### src/rtl/cpu_run_ctrl.sv
// cpu_run_ctrl: run/load controller sitting between the debounced switches /
// instruction receiver and the CPU core.
//
// Owns the instruction-memory write address during program load and produces
// the one-cycle CPU advance pulse (o_control_en), either free-running in RUN
// or one per step release in PAUSE.
//
// Ports:
//   i_clk        master clock
//   i_rst        asynchronous reset, active-high
//   i_run_btn    debounced run switch (acts on release)
//   i_step_btn   debounced step switch (acts on release)
//   i_rx_dv      one-cycle strobe: received instruction valid
//   i_halt       CPU loop/finish flag
//   i_rate_sel   RUN period = 2^(PULSE_WIDTH - i_rate_sel) cycles
//   o_on         high in every state except LOAD
//   o_state      LOAD=00, RUN=01, PAUSE=10, HALT=11
//   o_instr_addr instruction write address
//   o_instr_we   instruction write enable (combinational with i_rx_dv)
//   o_control_en one-cycle CPU advance pulse (registered)
//   o_mem_full   last address written; further writes dropped
//   o_halted     state == HALT
module cpu_run_ctrl #(
    parameter int ADDR_WIDTH  = 8,
    parameter int PULSE_WIDTH = 20
) (
    input  logic                  i_clk,
    input  logic                  i_rst,
    input  logic                  i_run_btn,
    input  logic                  i_step_btn,
    input  logic                  i_rx_dv,
    input  logic                  i_halt,
    input  logic [1:0]            i_rate_sel,
    output logic                  o_on,
    output logic [1:0]            o_state,
    output logic [ADDR_WIDTH-1:0] o_instr_addr,
    output logic                  o_instr_we,
    output logic                  o_control_en,
    output logic                  o_mem_full,
    output logic                  o_halted
);

    typedef enum logic [1:0] {
        ST_LOAD  = 2'b00,
        ST_RUN   = 2'b01,
        ST_PAUSE = 2'b10,
        ST_HALT  = 2'b11
    } state_t;

    localparam logic [ADDR_WIDTH-1:0]  ADDR_MAX = '1;
    localparam logic [PULSE_WIDTH-1:0] CNT_ONES = '1;

    state_t                  state_q, state_d;
    logic                    run_prev_q, step_prev_q;
    logic [ADDR_WIDTH-1:0]   addr_q, addr_d;
    logic                    full_q, full_d;
    logic [PULSE_WIDTH-1:0]  cnt_q, cnt_d;
    logic                    en_q, en_d;

    logic                    run_rel, step_rel;
    logic                    we;
    logic [PULSE_WIDTH-1:0]  rate_mask;
    logic                    terminal;

    assign run_rel  = run_prev_q & ~i_run_btn;
    assign step_rel = step_prev_q & ~i_step_btn;

    // Terminal count looks only at the low (PULSE_WIDTH - i_rate_sel) bits,
    // so a rate change takes effect without disturbing the counter.
    assign rate_mask = CNT_ONES >> i_rate_sel;
    assign terminal  = (cnt_q & rate_mask) == rate_mask;

    assign we = i_rx_dv & (state_q == ST_LOAD) & ~full_q;

    // Next state and advance pulse. Priority: run_rel > i_halt > step_rel.
    // A RUN terminal count only pulses when RUN is kept, so no pulse ever
    // lands in LOAD, PAUSE-entry or HALT.
    always_comb begin
        state_d = state_q;
        en_d    = 1'b0;
        case (state_q)
            ST_LOAD: begin
                if (run_rel)       state_d = ST_RUN;
                else if (step_rel) state_d = ST_PAUSE;
            end
            ST_RUN: begin
                if (run_rel)       state_d = ST_LOAD;
                else if (i_halt)   state_d = ST_HALT;
                else if (step_rel) state_d = ST_PAUSE;
                else               en_d    = terminal;
            end
            ST_PAUSE: begin
                if (run_rel)       state_d = ST_RUN;
                else if (i_halt)   state_d = ST_HALT;
                else if (step_rel) en_d    = 1'b1;
            end
            ST_HALT: begin
                if (run_rel)       state_d = ST_LOAD;
            end
            default: state_d = ST_LOAD;
        endcase
    end

    // Pulse counter: cleared on RUN entry, counts while in RUN, holds elsewhere.
    always_comb begin
        cnt_d = cnt_q;
        if (state_d == ST_RUN && state_q != ST_RUN)
            cnt_d = '0;
        else if (state_q == ST_RUN)
            cnt_d = cnt_q + 1'b1;
    end

    // Load addressing: saturates at the last location instead of wrapping.
    always_comb begin
        addr_d = addr_q;
        full_d = full_q;
        if (state_d == ST_LOAD && state_q != ST_LOAD) begin
            addr_d = '0;
            full_d = 1'b0;
        end else if (we) begin
            if (addr_q == ADDR_MAX) full_d = 1'b1;
            else                    addr_d = addr_q + 1'b1;
        end
    end

    always_ff @(posedge i_clk or posedge i_rst) begin
        if (i_rst) begin
            state_q     <= ST_LOAD;
            run_prev_q  <= 1'b0;
            step_prev_q <= 1'b0;
            addr_q      <= '0;
            full_q      <= 1'b0;
            cnt_q       <= '0;
            en_q        <= 1'b0;
        end else begin
            state_q     <= state_d;
            run_prev_q  <= i_run_btn;
            step_prev_q <= i_step_btn;
            addr_q      <= addr_d;
            full_q      <= full_d;
            cnt_q       <= cnt_d;
            en_q        <= en_d;
        end
    end

    assign o_on         = (state_q != ST_LOAD);
    assign o_state      = state_q;
    assign o_halted     = (state_q == ST_HALT);
    assign o_instr_addr = addr_q;
    assign o_instr_we   = we;
    assign o_control_en = en_q;
    assign o_mem_full   = full_q;

endmodule

### config.mk
export PLATFORM = asap7
export DESIGN_NAME = cpu_run_ctrl
export DESIGN_NICKNAME = d
export VERILOG_FILES = /design/src/rtl/cpu_run_ctrl.sv
export SDC_FILE = /design/constraint.sdc
export NUM_CORES = 1
export LEC_CHECK = 0
export BUFFER_PORTS_ARGS = -buffer_cell BUFx2_ASAP7_75t_R
export CORE_UTILIZATION = 42
export CORNER = TC
export DETAILED_ROUTE_END_ITERATION = 10
export MAX_ROUTING_LAYER = M5
export PLACE_DENSITY = 0.66
export SYNTH_ARGS = -nofsm -noshare
export SYNTH_HDL_FRONTEND = slang
export SYNTH_SLANG_ARGS = --single-unit
### constraint.sdc
# times in ps, capacitances in fF
create_clock -name i_clk -period 860 [get_ports i_clk]
set_input_delay 172 -clock i_clk [delete_from_list [all_inputs] [get_ports i_clk]]
set_output_delay 172 -clock i_clk [all_outputs]
set_load 2 [all_outputs]
Yosys cells after proc, flatten, opt, wreduce, memory -nomap -nowiden
Cells that the tools add are included.
{ "word_totals": {"reg_bits": 34, "input_bits": 8, "elab_cells": 59, "out_inout_bits": 15} }
{ "op_classes": {"shifts": 1, "n_mux": 23, "bitwise": 8, "add_sub_neg": 2, "reduce_logical": 10, "eq_ne": 8} }
{ "ops": {"columns": ["operator", "n"], "rows": [
  ["2-to-1 mux 20 bit", 2],
  ["2-to-1 mux 8 bit", 3],
  ["adder 20 x 1 -> 20 bit (second input constant)", 1],
  ["bitwise AND 20 bit", 1],
  ["equality test 20 bit", 1],
  ["right shift 20 x 2 -> 20 bit (first input constant)", 1],
  ["2-to-1 mux 2 bit", 7],
  ["2-to-1 mux 1 bit", 9],
  ["adder 8 x 1 -> 8 bit (second input constant)", 1],
  ["equality test 8 bit (second input constant)", 1],
  ["case mux 2 bit (4 select lines)", 1],
  ["nonzero test 2 bit", 4],
  ["bitwise AND 1 bit", 4],
  ["equality test 2 x 1 -> 1 bit (second input constant)", 2],
  ["equality test 2 bit (second input constant)", 2],
  ["zero test 2 bit", 2],
  ["AND reduction 2 bit", 2],
  ["NOT 1 bit", 3],
  ["logical AND 1 bit", 2],
  ["!= test 2 x 1 -> 1 bit (second input constant)", 1],
  ["!= test 2 bit (second input constant)", 1],
  ["case mux 1 bit (2 select lines)", 1]
]} }

Depth between registers and ports, before layout
Gate-level depths: netlist of the first run.
{ "depth": {"depth_word": 10, "depth_mapped": 7, "mapped_depth_nobuf": 5} }

Least setup slack after synthesis of the first run
No wires, ideal clock.
{ "synth_timing": {"path_kind": "input to output", "start": "input i_rx_dv", "end": "output o_instr_we", "arrival_ps": 224.4, "n_path_buf": 1, "required_time_ps": 688.0, "slack_ps": 463.6, "stages": 2, "path_cell_list": "AND4x1 BUFx2"} }
{ "synth_via": {"elab_chain_cells": 2} }
{ "synth_lines": {"columns": ["element", "line_no", "source"], "rows": [
  ["from (decl)", "31", "input logic i_rx_dv,"],
  ["bitwise AND 1 bit (2 in series)", "73", "assign we = i_rx_dv & (state_q == ST_LOAD) & ~full_q;"],
  ["to (decl)", "37", "output logic o_instr_we,"]
]} }
No other way between the ends.

Worst setup path in the final report of the first run
Same ends and word-level chain as after synthesis.

==> impl_metrics.tcl, run 1 <==
set metrics [dict create \
    syn_to_final_growth_pct 18.6 \
    cts_buffer_depth 2 \
    end_kind "output port" \
    path_cells "BUFx2 > AND4x1 > BUFx2" \
    dp_hpwl_um 322 \
    clock-sinks 34 \
    cp_common_cell "BUFx2" \
    grt_max_degree 35 \
    ir_drop_v 0.000884 \
    routabilityCongestion 0.548 \
    r2r_end "o_control_en" \
    io_buffers 22 \
    track_usage 0.0761 \
    synth_xor_area_frac 0.0299 \
    h-tree-depth 2 \
    post_dp_cell_area_um2 31.0 \
    power.density_nw_per_um2 3270 \
    setup_viol 0 \
    netlist_instances 192 \
    slew_viol_final 0 \
    vias 1806 \
    reg2reg_slack_ps 497 \
    drt-total-wl_um 435 \
    cpPeakStageDelay_ps 39 \
    dr.pass1.iters 3 \
    ys_seq_elements 34 \
    p_total_uw 104 \
    rows 29 \
    stdcell_area_um2 31.8 \
    dp_cells 298 \
    skew_ps 4.63 \
    status "completed" \
    cpMaxStageDelayCell "AND4x1" \
    numCtsBuffers 5 \
    relSlewSlack 0.563 \
    crit_path_end "o_instr_we" \
    num_io_pins 23 \
    die_x_um 9.99 \
    critPathLaunch "i_rx_dv" \
    worst_pin_slew_ps 140 \
    fin_crit_sh 0.492 \
    postCtsSetupRepairBufs 0 \
    critPathLaunchType "input port" \
    synth_cell_type_count 27 \
    cts_hold_buf 0 \
    netlist_area_um2 26.8 \
    clk_latency_ps 52 \
    hold_viol_final 0 \
    r2r-start "cnt_q[1]" \
    tns_ps 0 \
    worstPathRequired_ps 688 \
    r2r_cells 5 \
    wl_per_cell_um 1.42 \
    root_buffer "BUFx2" \
    core_area_um2 62.2 \
    rsz0062_at_grt "false" \
    grt_pass1_vias 1648 \
    drt_iter0_drc 36 \
    synth_comb_area_leader "simple AND/OR/NAND/NOR gates" \
    layout_setup_ws_ps 437 \
    diodes 0 \
    criticalPathCategory "input port to output port" \
    cp.arrival_ps 251 \
    synth_top_area_share 0.480 \
    vias_per_cell 5.90 \
    cts_tree "done" \
    period_needed_ps 423 \
    yosys.area_share.adder 0 \
    yosysTopAreaCell "DFFASRHQNx1" \
    drcViolationCount 0 \
    cts_resized 0 \
    start_util 0.432 \
    grt_overflow 0 \
    path_max_fanout 4 \
    hold_class "register to register" \
    max_freq_mhz 2360 \
    clk_pin_slew_ps 30 \
    nets 255 \
    postRouteAntennaNets 0 \
    final_layout_size_suffix_gt1_frac 0.270 \
    ys_seq_area_frac 0.480 \
    die_h_um 9.99 \
    synth_compound_area_frac 0.167 \
    syn_area_per_cell_um2 0.140 \
    finalNonFillerCells 306 \
    p_leak_uw 0.0217 \
    ys_top_cells_by_area "DFFASRHQNx1, INVx1, AO21x1" \
    ys_warn_count 1 \
    yosys.area_share.simple 0.241 \
    grt_pass1_wl_um 747 \
    dieArea_um2 99.9 \
    maxCapViolCount 0 \
    place_ws_ps 436 \
]
==> per-stage QoR <==
stage          utilization  hold slack [ps]
6_report             0.512             61.1
5_1_grt              0.512             64.2
4_1_cts              0.512             61.3
3_5_place_dp         0.499             62.9
3_3_place_gp         0.499             62.6
2_1_floorplan            -             59.6
==> flip-flops by register name, indices dropped and copies added (netlist names) <==
register and count:
o_state 2, cnt_q 20, o_mem_full 1, run_prev_q 1, step_prev_q 1, o_instr_addr 8
o_control_en 1
==> kinds of logic (layout without fill, tap and decap cells) <==
| group | count (synthesis) | after routing |
|---|---|---|
| other | 1 | 34 |
| buffers and inverters | 42 | 65 |
| AOI/OAI and AO/OA | 40 | 40 |
| and+or+nand+nor | 70 | 70 |
| xor gates and xnor gates | 5 | 5 |
| DFF | 34 | 34 |
==> worst max-delay path, delay by kind of cell <==
kind	cells	cell delay (ps)
simple gates	1	39
buf+inv	2	40
==> layout make-up <==
| type | count | area [um^2] |
|---|---|---|
| fill | 357 | 30.3 |
| sequential | 34 | 12.9 |
| multi-input combinational | 115 | 11.8 |
| timing repair buffer | 23 | 1.69 |
| tap | 58 | 1.69 |
| inverter | 34 | 1.50 |
| tie | 34 | 1.49 |
| clock buffer | 8 | 0.816 |
==> per-layer routing <==
| metal | GRT usage | up-vias | wire length (um) |
|---|---|---|---|
| M6 | - | 0 | 0 |
| M4 | 0.0230 | 21 | 18 |
| M5 | 0.0193 | 0 | 15 |
| M3 | 0.106 | 60 | 201 |
| M7 | - | - | 0 |
| M2 | 0.139 | 1008 | 199 |
| M1 | - | 717 | - |
==> worst min-delay path by stage <==
stage                   from       end  slack (ps)  depth (start not counted)
finish              cnt_q[5]  cnt_q[5]          61                          1
global route        cnt_q[5]  cnt_q[5]          64                          1
CTS                 cnt_q[5]  cnt_q[5]          61                          1
detailed placement  cnt_q[5]  cnt_q[5]          63                          1
global placement    cnt_q[5]  cnt_q[5]          63                          1
floorplan           cnt_q[5]  cnt_q[5]          60                          1
==> power by group <==
| part | switching, uW | leakage, uW | total [uW] | internal, uW |
|---|---|---|---|---|
| Clock | 15.5 | 0.000955 | 31.3 | 15.8 |
| Combinational | 15.1 | 0.0157 | 28.8 | 13.7 |
| Sequential | 7.58 | 0.00505 | 44.0 | 36.4 |
==> cells in the final DEF (no fill, tap or decap), drive strengths merged <==
cell and n:
AOI22 1, OA211 9, AND3 12, AO21 16
OAI21 7, DFFASRHQN 34, OR2 8, OA31 1
NOR2 12, OA22 1, AND4 1, OA21 3
OR4 5, OR5 6, TIEHI 34, AND2 7
XNOR2 3, INV 34, AOI211 1, OR3 12
XOR2 2, BUF 31, NAND3 1, NAND2 6
AO31 1
==> cells in the mapped netlist, drive strengths merged <==
cell type / count
AO21: 16
OR2: 8
OA211: 9
BUF: 8
TIEHI: 1
AND4: 1
AND2: 7
XNOR2: 3
AOI22: 1
OA31: 1
DFFASRHQN: 34
OR5: 6
OAI21: 7
AO31: 1
AOI211: 1
AND3: 12
NAND3: 1
OR3: 12
NOR2: 12
INV: 34
NAND2: 6
OA22: 1
OR4: 5
OA21: 3
XOR2: 2
Power figures use the tool's default switching activity.
==> run 2, diff against run 1 <==
==> constraint.sdc (replaced) <==
# times in ps, capacitances in fF
create_clock -name i_clk -period 420 [get_ports i_clk]
set_input_delay 84 -clock i_clk [delete_from_list [all_inputs] [get_ports i_clk]]
set_output_delay 84 -clock i_clk [all_outputs]
set_load 2 [all_outputs]
==> run 2 against run 1 <==
  * Clock skew is 0.19 ps higher
  * Die area stayed put
  * Critical path depth rose by 3
  * Sequential power is 100% higher
  * Worst hold slack worse by 27 ps
  * Non-clock buffer count increased by 2
  * First-iteration DRC count shrank 53%
  * Total power rose by 92%
  * Setup slack worse by 350 ps
  * Via count is 0.72% higher
  * Register-to-register slack got worse by 410 ps
  * Highest routed layer unchanged
==> impl_metrics.tcl, run 2 (synthesis gave the netlist of run 1 again) <==
set metrics [dict create \
    cp.arrival_ps 379 \
    vias 1819 \
    holdWs_ps 33.6 \
    p_sw_frac 0.381 \
    r2r-start "cnt_q[0]" \
    p_sw_uw 76.0 \
    drcViolationCount 0 \
    period_needed_ps 332 \
    drt-total-wl_um 444 \
    worst_pin_slew_ps 148 \
    cts_buffer_depth 2 \
    dr.pass1.iters 2 \
    vias_per_cell 5.94 \
    cpMaxStageDelayCell "DFFASRHQNx1" \
    final_layout_size_suffix_gt1_frac 0.270 \
    top_register "cnt_q" \
    clock-sinks 34 \
    diodes 0 \
    path_cells "OR5x1 > OR5x1 > BUFx3 > OR3x1 > OA211x2 > AO21x1" \
    p_comb_frac 0.300 \
    criticalPathCategory "register to register" \
    grt_pass1_vias 1777 \
    drt_iter0_drc 17 \
    root_buffer "BUFx2" \
    num_io_pins 23 \
    dp_hpwl_um 337 \
    dieArea_um2 99.9 \
    numCtsBuffers 5 \
    end_kind "register" \
    critPathLaunch "cnt_q[0]" \
    track_usage 0.0763 \
    rows 29 \
    cts_hold_buf 0 \
    setup_viol 0 \
    io_buffers 22 \
    hold_class "input port to register" \
    start_util 0.432 \
    cts_tree "done" \
    p_leak_uw 0.0217 \
    clk_pin_slew_ps 29 \
    core_area_um2 62.2 \
    die_h_um 9.99 \
    cpPeakStageDelay_ps 83 \
    grt_pass1_wl_um 760 \
    relSlewSlack 0.537 \
    fin_crit_sh 0.791 \
    skew_ps 4.83 \
    critPathTopFamily "simple AND/OR/NAND/NOR gates" \
    syn_to_final_growth_pct 18.2 \
    reg2reg_slack_ps 88 \
    ir_drop_v 0.00167 \
    postCtsSetupRepairBufs 0 \
    path_max_fanout 10 \
    postRouteAntennaNets 0 \
    nets 257 \
    tns_ps 0 \
    power_frac_clock 0.248 \
    r2r_end "cnt_q[10]" \
    grt_overflow 0 \
    slew_viol_final 0 \
    routabilityCongestion 0.540 \
    hold_viol_final 0 \
    status "completed" \
    worstPathRequired_ps 467 \
    h-tree-depth 2 \
    whs_path_depth 1 \
    clk_latency_ps 50 \
    cp_num_cells 6 \
    p_seq_frac 0.452 \
    critPathLaunchType "register" \
    crit_buf_inv 1 \
    p_int_uw 123 \
    power.density_nw_per_um2 6280 \
    final_cell_mix "DFFASRHQNx1, TIEHIx1, INVx1, BUFx2, AO21x1" \
    maxCapViolCount 0 \
    wl_per_cell_um 1.45 \
    grt_max_degree 19 \
    cts_resized 0 \
    crit_path_end "cnt_q[10]" \
    max_freq_mhz 3010 \
    largest_reg_flops 20 \
    r2r_cells 6 \
    die_x_um 9.99 \
    cp_common_cell "OR5x1" \
    rsz0062_at_grt "false" \
]
-- run 2: cell types whose count changed in the layout (fill, tap and decap cells not counted) --
cell | before | now
BUFx2 | 28 | 27
BUFx3 | 1 | 3
BUFx10 | 1 | 0
-- run 2: layer usage --
layer	GRT usage	wire length, um	vias up	part of all wire
M1	-	-	719	-
M2	0.128	187	1022	0.42
M3	0.117	221	58	0.50
M4	0.0210	21	20	0.047
M5	0.0193	14	0	0.032
M6	-	0	0	0
M7	-	0	-	0
-- run 2: worst min path at each step --
stage	start	to	slack (ps)
global route	i_step_btn	step_prev_q	29
finish	i_step_btn	step_prev_q	34
detailed placement	o_mem_full	o_mem_full	63
global placement	cnt_q[5]	cnt_q[5]	63
CTS	i_step_btn	step_prev_q	31
floorplan	cnt_q[5]	cnt_q[5]	60
-- run 2: area by class of cell --
type	instances	area [um^2]
Fill cell	369	30.4
Sequential cell	34	12.9
Multi-Input combinational cell	115	11.8
Timing Repair Buffer	25	1.87
Tap cell	58	1.69
Inverter	34	1.50
Tie cell	34	1.49
Clock buffer	6	0.539
-- run 2: power by group through the flow --
stage | Clock (uW) | Sequential, uW | Combinational [uW]
5_1_grt | 52.9 | 91.2 | 63.4
4_1_cts | 50.9 | 90.1 | 60.3
6_report | 49.3 | 90.1 | 59.9
3_5_place_dp | 0 | 92.1 | 60.1
2_1_floorplan | 0 | 86.5 | 52.2
3_3_place_gp | 0 | 91.9 | 60.0
-- run 2: per-stage QoR --
step | instance area, um^2 | cells | utilization | total power (uW) | worst slack (ps)
floorplan | 28.3 | 225 | - | 139 | 83.0
CTS | 31.7 | 306 | 0.510 | 201 | 89.5
global route | 31.7 | 306 | 0.510 | 208 | 79.1
global placement | 31.2 | 300 | 0.502 | 152 | 97.6
detailed placement | 31.2 | 300 | 0.502 | 152 | 93.5
finish | 31.7 | 306 | 0.510 | 199 | 88.0
